<file path="config.mk">
export PLATFORM = asap7
export DESIGN_NAME = motor_ramp_pwm
export DESIGN_NICKNAME = d
export VERILOG_FILES = /design/src/rtl/motor_ramp_pwm.sv
export SDC_FILE = /design/constraint.sdc
export NUM_CORES = 1
export LEC_CHECK = 0
export ABC_CLOCK_PERIOD_IN_PS = 652
export BUFFER_PORTS_ARGS = -buffer_cell BUFx2_ASAP7_75t_R
export CAP_MARGIN = 30
export CORE_ASPECT_RATIO = 1.4
export CORE_MARGIN = 1
export CORE_UTILIZATION = 25
export CORNER = BC
export DETAILED_ROUTE_END_ITERATION = 8
export SLEW_MARGIN = 25
export SYNTH_ARGS = -nofsm -noshare
export SYNTH_HDL_FRONTEND = slang
export SYNTH_SLANG_ARGS = --single-unit
</file>
<file path="constraint.sdc">
# times in ps, capacitances in fF
create_clock -name clk -period 652 [get_ports clk]
set_input_delay 0 -clock clk [delete_from_list [all_inputs] [get_ports clk]]
set_output_delay 0 -clock clk [all_outputs]
set_load 1 [all_outputs]
</file>
<file path="src/rtl/motor_ramp_pwm.sv">
// Motor drive stage: slews the applied duty one step per ramp tick toward the
// requested speed code and emits a period-aligned PWM with an emergency-stop latch.
module motor_ramp_pwm #(
    parameter int unsigned SLOT_CYCLES = 4096,
    parameter int unsigned RAMP_CYCLES = 2**20
) (
    input  logic       clk,
    input  logic       reset,
    input  logic [3:0] target,
    input  logic       enable,
    input  logic       estop,
    output logic       motor_pwm,
    output logic [3:0] duty_now,
    output logic       at_target,
    output logic       busy,
    output logic       fault
);

    localparam int unsigned SW = (SLOT_CYCLES > 1) ? $clog2(SLOT_CYCLES) : 1;
    localparam int unsigned RW = (RAMP_CYCLES > 1) ? $clog2(RAMP_CYCLES) : 1;
    localparam logic [SW-1:0] SLOT_MAX = SW'(SLOT_CYCLES - 1);
    localparam logic [RW-1:0] RAMP_MAX = RW'(RAMP_CYCLES - 1);

    typedef enum logic [2:0] {
        S_IDLE,
        S_RAMP_UP,
        S_RAMP_DOWN,
        S_HOLD,
        S_STOP
    } state_t;

    state_t        r_state, w_next;
    logic [3:0]    r_duty, w_duty_next;
    logic [3:0]    w_eff;
    logic [RW-1:0] r_ramp_cnt;
    logic          w_tick, w_clr_ramp;
    logic [SW-1:0] r_slot_div;
    logic [3:0]    r_slot;
    logic [3:0]    r_duty_lat;
    logic          r_pwm;
    logic          r_at_target, r_busy, r_fault;
    logic          w_div_wrap, w_period_end;
    logic          w_static, w_next_ramp;

    assign w_eff        = enable ? target : 4'd0;
    assign w_tick       = (r_ramp_cnt == RAMP_MAX);
    assign w_div_wrap   = (r_slot_div == SLOT_MAX);
    assign w_period_end = w_div_wrap && (r_slot == 4'd14);
    assign w_static     = (r_state == S_IDLE) || (r_state == S_HOLD) || (r_state == S_STOP);
    assign w_next_ramp  = (w_next == S_RAMP_UP) || (w_next == S_RAMP_DOWN);
    // Reversals keep the running tick phase; only leaving a static state restarts it.
    assign w_clr_ramp   = w_static && w_next_ramp;

    always_comb begin
        w_next      = r_state;
        w_duty_next = r_duty;
        if (estop) begin
            w_next      = S_STOP;
            w_duty_next = 4'd0;
        end else begin
            unique case (r_state)
                S_IDLE: if (w_eff != 4'd0) w_next = S_RAMP_UP;
                S_RAMP_UP: begin
                    if (w_eff == r_duty)      w_next = S_HOLD;
                    else if (w_eff < r_duty)  w_next = S_RAMP_DOWN;
                    else if (w_tick && r_duty != 4'd15) w_duty_next = r_duty + 4'd1;
                end
                S_RAMP_DOWN: begin
                    if (w_eff == r_duty)      w_next = (w_eff != 4'd0) ? S_HOLD : S_IDLE;
                    else if (w_eff > r_duty)  w_next = S_RAMP_UP;
                    else if (w_tick && r_duty != 4'd0) w_duty_next = r_duty - 4'd1;
                end
                S_HOLD: begin
                    if (w_eff > r_duty)       w_next = S_RAMP_UP;
                    else if (w_eff < r_duty)  w_next = S_RAMP_DOWN;
                end
                S_STOP: if (w_eff == 4'd0) w_next = S_IDLE;
                default: w_next = S_IDLE;
            endcase
        end
    end

    always_ff @(posedge clk or posedge reset) begin
        if (reset) begin
            r_state     <= S_IDLE;
            r_duty      <= '0;
            r_ramp_cnt  <= '0;
            r_at_target <= 1'b1;
            r_busy      <= 1'b0;
            r_fault     <= 1'b0;
        end else begin
            r_state     <= w_next;
            r_duty      <= w_duty_next;
            r_ramp_cnt  <= (w_clr_ramp || w_tick) ? '0 : r_ramp_cnt + 1'b1;
            r_at_target <= (w_next == S_IDLE) || (w_next == S_HOLD);
            r_busy      <= w_next_ramp;
            r_fault     <= (w_next == S_STOP);
        end
    end

    // Duty is latched only at the period boundary so no runt pulse appears.
    always_ff @(posedge clk or posedge reset) begin
        if (reset) begin
            r_slot_div <= '0;
            r_slot     <= '0;
            r_duty_lat <= '0;
            r_pwm      <= 1'b0;
        end else begin
            r_slot_div <= w_div_wrap ? '0 : r_slot_div + 1'b1;
            if (w_div_wrap) r_slot <= (r_slot == 4'd14) ? 4'd0 : r_slot + 4'd1;
            if (estop) begin
                r_duty_lat <= '0;
                r_pwm      <= 1'b0;
            end else begin
                if (w_period_end) r_duty_lat <= r_duty;
                r_pwm <= (r_slot < r_duty_lat);
            end
        end
    end

    assign motor_pwm = r_pwm;
    assign duty_now  = r_duty;
    assign at_target = r_at_target;
    assign busy      = r_busy;
    assign fault     = r_fault;

endmodule

</file>
* Word level (Yosys, flattened, before mapping)
Cells that the tools add are included.
** Word-level totals
- Register bits :: 51
- Latch bits :: 0
- RAM bits :: 0
- ROM bits :: 0
- Bits of input ports :: 8
- Output and inout bits :: 8
- Memories :: 0
** Cells by class
- $add $sub $neg :: 5
- $mul :: 0
- Divide/modulo/power cells :: 0
- Magnitude comparators :: 3
- Equal/unequal tests :: 19
- Shift-type cells :: 0
- Muxes and demuxes :: 25
- Bitwise logic cells :: 0
- Reduce and logical (&&, ||, !) cells :: 17
** Operator list (count)
- $mux 4 :: 11
- $mux 3 :: 8
- $add 20x1->20 const B :: 1
- $eq 20x20->1 const B :: 1
- $mux 20 :: 1
- $ne 3x3->1 const B :: 6
- $pmux 3 s5 :: 1
- $add 12x1->12 const B :: 1
- $eq 12x12->1 const B :: 1
- $eq 3x2->1 const B :: 4
- $mux 12 :: 1
- $add 4x1->4 const B :: 2
- $lt 4x4->1 :: 2
- $pmux 4 s2 :: 1
- $reduce_bool 4->1 :: 2
- $reduce_and 7->1 :: 1
- $eq 3x1->1 const B :: 2
- $eq 3x3->1 const B :: 2
- $logic_not 3->1 :: 2
- $logic_or 1x1->1 :: 5
- $eq 4x4->1 :: 1
- $eq 4x4->1 const B :: 1
- $gt 4x4->1 :: 1
- $logic_and 1x1->1 :: 4
- 7 further kinds :: 7

* Depth between registers and ports, before layout
Gate-level depths: netlist (run 1).
- Word-level depth :: 11
- Gate-level depth with buffers :: 9
- Depth with buffers taken out :: 7

* Least setup slack after synthesis (run 1)
OpenSTA, ideal clock, no wires.
- Path kind :: register to register
- From :: reg r_slot_div[0]
- To :: reg r_duty_lat[1]
- Setup time :: 14.8 ps
- Arrival time :: 274.7 ps
- Data required time :: 637.2 ps
- Setup slack :: 362.5 ps
- Stages on the path, launching flop included :: 9
- Buffers on the path :: 1
- Clock period less this slack :: 289.5 ps
- Cells stage by stage :: DFFASRHQNx1 -> OR4x2 -> OR3x2 -> OR4x2 -> OR4x2 -> OR5x1 -> BUFx6f -> NAND2x1 -> OA211x2
** Between the ends
- Longest elaborated chain between the ends :: 3
** Ends and longest elaborated chain
- start, declared :: RTL line 37 : logic [SW-1:0] r_slot_div;
- start signal, assigned :: RTL line 109 : r_slot_div <= w_div_wrap ? '0 : r_slot_div + 1'b1;
- $eq 12x12->1 :: RTL line 47 : assign w_div_wrap = (r_slot_div == SLOT_MAX);
- $logic_and 1x1->1 :: RTL line 48 : assign w_period_end = w_div_wrap && (r_slot == 4'd14);
- $reduce_bool 2->1 (no line)
- end signal, assigned :: RTL line 115 : if (w_period_end) r_duty_lat <= r_duty;
- end, declared :: RTL line 39 : logic [3:0] r_duty_lat;
No other way between the ends.
A chain may end at the register's enable or synchronous reset.

* Final worst setup path (run 1)
- From :: reg r_slot_div[0]
- To :: reg r_duty_lat[3]
Same word-level chain as after synthesis.

==> results of run 1 <==
==> power groups by stage <==
stage	Clock (W)	Sequential (W)	Combinational [W]
final	0.0000617	0.0000931	0.0000362
after CTS	0.0000631	0.0000932	0.0000364
after global routing	0.0000663	0.0000939	0.0000386
after global placement	0	0.0000955	0.0000352
after detailed placement	0	0.0000956	0.0000357
after floorplan	0	0.0000943	0.0000318
==> per-stage QoR <==
| stage | hold WS, ps | total power (W) |
|---|---|---|
| floorplan | -5.42 | 0.000126 |
| finish | -2.17 | 0.000191 |
| global route | 1.08 | 0.000199 |
| detailed placement | 17.5 | 0.000131 |
| global placement | 17.7 | 0.000131 |
| CTS | 1.14 | 0.000193 |
==> kinds of logic after synthesis <==
kind of cell	synth area share [%]
compound gates	13.5
other cells	0.112
buf+inv	4.33
flops	48.5
simple gates	25.0
fa+ha+maj	1.53
xor+xnor	6.98
==> registers in the layout, indices dropped and copies added (netlist names) <==
register,flops
duty_now,4
at_target,1
fault,1
busy,1
r_state,2
r_slot,4
r_duty_lat,4
r_ramp_cnt,20
r_slot_div,12
motor_pwm,1
==> Yosys cell counts, drive strengths merged <==
cell        n
AOI211      1
AND2       10
MAJ         3
FA          1
AOI21       5
OAI21      11
AND4        2
OR5         5
OR3        12
NOR2       12
OA22        1
AO31        1
NAND3       2
XNOR2       9
AO21       15
OA211       8
OA21        4
BUF         9
NOR3        3
NAND2      16
DFFASRHQN  50
AND3       21
OR4        10
AND5        1
OA31        1
INV        22
OR2         7
TIEHI       1
XOR2        8
==> repair_timing <==
action                                 CTS  global route
hold buffers                             5             0
endpoints found under the hold margin   56             0
resized for setup                        0             0
==> routing by layer <==
layer,vias up,GRT usage (%)
M7,-,0
M6,0,0
M5,0,1.13
M4,10,1.11
M3,59,7.76
M2,1434,8.09
M1,946,-
==> critical path, stage by stage (launching register included) <==
cell,delay [ps]
DFFASRHQNx1,58
OR4x2,40
OR3x2,32
OR4x2,39
OR4x2,39
OR5x1,55
NAND2x1,14
OA211x2,21
==> path summary, 6_finish.rpt <==
path / start / to / slack [ps] / depth (start not counted)
worst max-delay path: r_slot_div[0] / r_duty_lat[3] / 340 / 7
worst min-delay path: reset / motor_pwm / -2 / 4
worst max register to register: r_slot_div[0] / r_duty_lat[3] / 340 / 7
worst min register to register: r_slot_div[0] / r_slot_div[0] / 42 / 0
max in group asynchronous: reset / at_target / 608 / 4
min in group clk: estop / motor_pwm / 6 / 5
==> area by class of cell <==
type                    instances  area, um2
clock buffers                   5      0.510
clock inverters                 3      0.248
fillers                       714        108
inverters                      22      0.962
multi-input cells             169       18.4
flip-flops and latches         50       19.0
well taps                     108       3.15
tie cells                      50       2.19
repair buffers                 21       1.55
==> layout by cell type, fill, tap and decap left out, drive strengths merged <==
master     instances
DFFASRHQN         50
TIEHI             50
BUF               26
INV               25
AND3              21
NAND2             16
AO21              15
NOR2              12
OR3               12
OAI21             11
AND2              10
OR4               10
XNOR2              9
XOR2               8
OA211              8
OR2                7
AOI21              5
OR5                5
OA21               4
NOR3               3
MAJ                3
AND4               2
NAND3              2
AND5               1
OA31               1
AO31               1
AOI211             1
OA22               1
FA                 1
==> results.md, run 1 <==
* Clock Sinks at 50
* First-pass GRT wire length at 1.06 mm
* Max Cap Viol at 0
* Netlist cell types at 33
* Largest net degree at the start of global routing at 51
* Die Area at 211 um2
* M3 routed WL at 332 um
* Total routed wirelength at 628 um
* Least-Margin Pin Slew at 114 ps
* Clk_skew at 3.53 ps
* Finished Layout Cells at 428
* Seq pwr share at 48.8%
* Via count at 2449
* Post-synth top area share at 48.5%
* Fin nets at 328
* Initial core utilization at 25.4%
* # rows at 54
* Worst-Skew Late Latency at 45 ps
* Final period util at 47.8%
* Setup slack after layout at 340 ps
* Vias in the first global route at 2320
* Port bufs at 15
* Int Power at 0.000123 W
* Highest metal used: M5
* Share of layout cells above drive strength 1 at 27.8%
* Drt drc at 0
* Outcome: finished with violations
* ANT nets after route at 0
* Iter 0 DRT Violations at 50
* Placed Area at 44.8 um2
* Synth area leader: DFFASRHQNx1
* Max H-tree Level at 2
* Post-detail-place hpwl at 453 um
* Area of the core at 154 um2
* Seq cells post-synth at 50
* Hold WC Path Type: input pin to async pin
* Diodes inserted at 0
* Logic pwr share at 18.9%
* M4 wire length at 27 um
* DRT Pass-1 Iters at 3
* Pleak at 21.1 nW
* CTS tree: built
* Number of synthesis warnings at 1
* DIE WIDTH at 12.6 um
* Pins Over Slew Limit at 0
* Max transition margin at 64.5%
* Gr usage total at 3.72%
* Max frequency at 3210 MHz
* Inst Count DP at 415
* Post-place setup slack at 345 ps
* Min Hold Slack at -2.17 ps
* GPL Wtd Cong at 0.523
* DR vias/cell at 5.72
* Unrepaired setup endpoints after global routing: false
* CP max FO at 8
* P&R area growth vs syn at 17.6%
* Nature of the critical path endpoint: flop
* Main area contributors after synthesis: DFFASRHQNx1 49%, AND3x1 4.7%, XNOR2x2 3.7%
* Setup TNS Final at 0 ps
* Clock slew at reported path FFs at 22 ps
* Sequential share of the synthesized area at 48.5%
* Worst Path Arrival at 344 ps
* Post-route cell area at 45.9 um2
* Sw power at 0.0000680 W
* Failing checks: hold timing
* Post-Syn Instances at 251
* Clk buf depth at 2
* Clk pwr share at 32.3%
* Clock root buffer: BUFx4
* Worst Path Required at 684 ps
* Util after Layout at 29.9%
* Num ports at 16
* Sw Ratio at 35.6%
* Pwr dens at 4160 mW/mm2
* Setup CP Type: flop to flop
* Setup Fix Bufs, Post-CTS at 0
* Tmin final at 312 ps
* Remaining Overflow, GRT at 0
* Final hold viol count at 1
* Routed length on M2 at 254 um
* Cts bufs inserted at 5
* Worst vdd ir at 1.30 mV
* Critical path launch point type: flop
* Count of final setup violators at 0
* Average routed wire per standard cell at 1.47 um
* Synth Cell Area at 39.1 um2
* Die H at 16.8 um
* Mean post-synth cell area at 0.156 um2
(Power assumes the default switching activity.)
==> run 2, diff against run 1 <==
ABC_CLOCK_PERIOD_IN_PS = 260   (was 652)
clock period = 260 ps   (was 652 ps; I/O delays follow)
==> run 2 against run 1 <==
Against the previous run:
- the run still ends with hold timing unresolved
- sequential share of layout area is 2.2 points lower
- power rose to 2.6 times the previous value
- maximum frequency grew 21%
- via count grew 3.5%
- non-clock buffer count rose by 23
- count of clock-buffer cells in the layout unchanged
- worst hold slack gained 1.3 ps
- critical path depth unchanged
- critical endpoint is now r_duty_lat[2]
==> results.md, run 2 (same netlist as run 1, synthesis figures left out) <==
* P&R area growth vs syn at 24.2%
* Diodes inserted at 0 (unchanged)
* Final period util at 99.3% (+51 points)
* Max H-tree Level at 2 (unchanged)
* Hold WC Path Type: input pin to async pin
* Max Cap Viol at 0 (unchanged)
* Count of final setup violators at 0 (unchanged)
* Outcome: finished with violations
* Reg2reg start: r_slot_div[2]
* Final hold viol count at 2 (+1)
* ANT nets after route at 0 (unchanged)
* CTS tree: built
* Port bufs at 15 (unchanged)
* Setup TNS Final at 0 ps (unchanged)
* Iter 0 DRT Violations at 80 (+60%)
* Nature of the critical path endpoint: flop
* Util after Layout at 31.6% (+1.7 points)
* Num ports at 16 (unchanged)
* Clock root buffer: BUFx4
* Largest Register: r_ramp_cnt
* Clock Sinks at 50 (unchanged)
* Max frequency at 3870 MHz (+21%)
* Placed Area at 46.7 um2 (+4.3%)
* Gr usage total at 3.83% (+0.10 points)
* Setup CP Type: flop to flop
* Pins Over Slew Limit at 0 (unchanged)
* Worst Path Arrival at 291 ps (-53 ps)
* Average routed wire per standard cell at 1.42 um (-3.4%)
* Critical Path Start: r_slot_div[2]
* Max transition margin at 65.6% (+1.1 points)
* Clk buf depth at 2 (unchanged)
* CP max FO at 7 (-1)
* Clk_skew at 3.78 ps (+0.250 ps)
* Reg2Reg Depth at 7 (unchanged)
* Least-Margin Pin Slew at 110 ps (-3.47 ps)
* # rows at 54 (unchanged)
* Biggest regs: r_ramp_cnt x20, r_slot_div x12
* Worst R2R Setup Slack at 2 ps (-339 ps)
* DR vias/cell at 5.62 (-1.8%)
* Post-route cell area at 48.5 um2 (+5.7%)
* Die Area at 211 um2 (unchanged)
* Worst Path Required at 293 ps (-391 ps)
* Reg2reg end: r_duty_lat[2]
* Min Hold Slack at -0.906 ps (+1.26 ps)
* Post-detail-place hpwl at 476 um (+5.0%)
* Tmin final at 258 ps (-53.5 ps)
* Share of layout cells above drive strength 1 at 33.2% (+5.4 points)
* DIE WIDTH at 12.6 um (unchanged)
* Fin nets at 351 (+7.0%)
* Unrepaired setup endpoints after global routing: true
* Cts bufs inserted at 5 (unchanged)
* Total routed wirelength at 639 um (+1.8%)
* Worst path max stage delay at 46 ps (-12 ps)
* Remaining Overflow, GRT at 0 (unchanged)
* Die H at 16.8 um (unchanged)
* GPL Wtd Cong at 0.500 (-4.5%)
* Vias in the first global route at 2404 (+3.6%)
* Critical path launch point type: flop
* Worst-Skew Late Latency at 45 ps (about the same)
* Via count at 2534 (+3.5%)
* Crit-path cells: OR4x2, OR3x2, OR4x2, OR4x2, OR5x2, NAND2x1, OA211x2
* Final Power at 0.000502 W (+160%)
* Largest register FFs at 20 (unchanged)
* First-pass GRT wire length at 1.09 mm (+2.2%)
* Pwr dens at 10300 mW/mm2 (+150%)
* CP most frequent cell: OR4x2
* Clock slew at reported path FFs at 23 ps (about the same)
* Commonest cells after routing, fill and taps aside: 50 x DFFASRHQNx1, 50 x TIEHIx1, 23 x BUFx3
* Largest net degree at the start of global routing at 51 (unchanged)
* Drt drc at 0 (unchanged)
* Failing checks: hold timing
* Worst vdd ir at 2.89 mV (+120%)
* Area of the core at 154 um2 (unchanged)
* DRT Pass-1 Iters at 3 (unchanged)
* Pleak at 24.6 nW (+17%)
* Initial core utilization at 25.4% (unchanged)
* Worst path slowest cell: DFFASRHQNx1
## run 2: changes by cell type in the layout (fill, tap and decap cells not counted)
cell	before	now
BUFx3	1	23
BUFx6f	0	1
OR4x2	4	5
OR5x1	5	4
OR4x1	6	5
CKINVDCx5p33	0	2
OR5x2	0	1
INVx3	2	0
## run 2: area by class of cell
type	count	area, um2
fill	704	105
sequential	50	19.0
clock buffer	5	0.510
tie	50	2.19
inverter	22	0.962
clock inverter	3	0.744
timing repair buffer	44	3.62
tap	108	3.15
multi-input combinational	169	18.4
## run 2: metal layers
layer  vias up  wire length, um  global-route usage, %
M7           -                0                      0
M6           0                0                      0
M5           0               10                  0.938
M4           7               42                   1.19
M3          94              339                   8.27
M2        1441              247                   8.12
M1         992                -                      -
## run 2: per-stage QoR
stage	hold WS, ps	cells	worst slack (ps)
after floorplan	-5.42	300	-21.8
after global placement	15.0	436	2.93
after detailed placement	15.6	436	1.41
after CTS	0.714	449	1.50
after global routing	2.21	451	-2.52
final	-0.906	451	1.85
## run 2: worst max path at each step
stage | slack (ps) | to | cells after the start
finish | 2 | r_duty_lat[2] | 7
CTS | 2 | r_duty_lat[2] | 7
global route | -3 | r_duty_lat[2] | 7
floorplan | -22 | r_duty_lat[1] | 8
detailed placement | 1 | r_duty_lat[2] | 7
global placement | 3 | r_duty_lat[2] | 7
## run 2: worst max-delay path: cells and delay by family, from the launching register on
kind             cells  cell delay (ps)
AO/OA/AOI/OAI        1               20
AND/OR/NAND/NOR      6              180
flip-flops           1               46
## run 2: timing repair
item | in CTS | in global routing
setup endpoints to repair | 4 | 4
resized for setup | 1 | 0
setup buffers | 0 | 2
hold buffers | 5 | 0
pin swaps | 0 | 0
endpoints found under the hold margin | 58 | 0
## run 2: where the power goes
group | switching (W) | total [W] | internal (W) | leakage [nW]
Clock | 0.000109 | 0.000167 | 0.0000577 | 0.650
Combinational | 0.0000536 | 0.000107 | 0.0000533 | 18.8
Sequential | 0.0000187 | 0.000228 | 0.000209 | 5.21
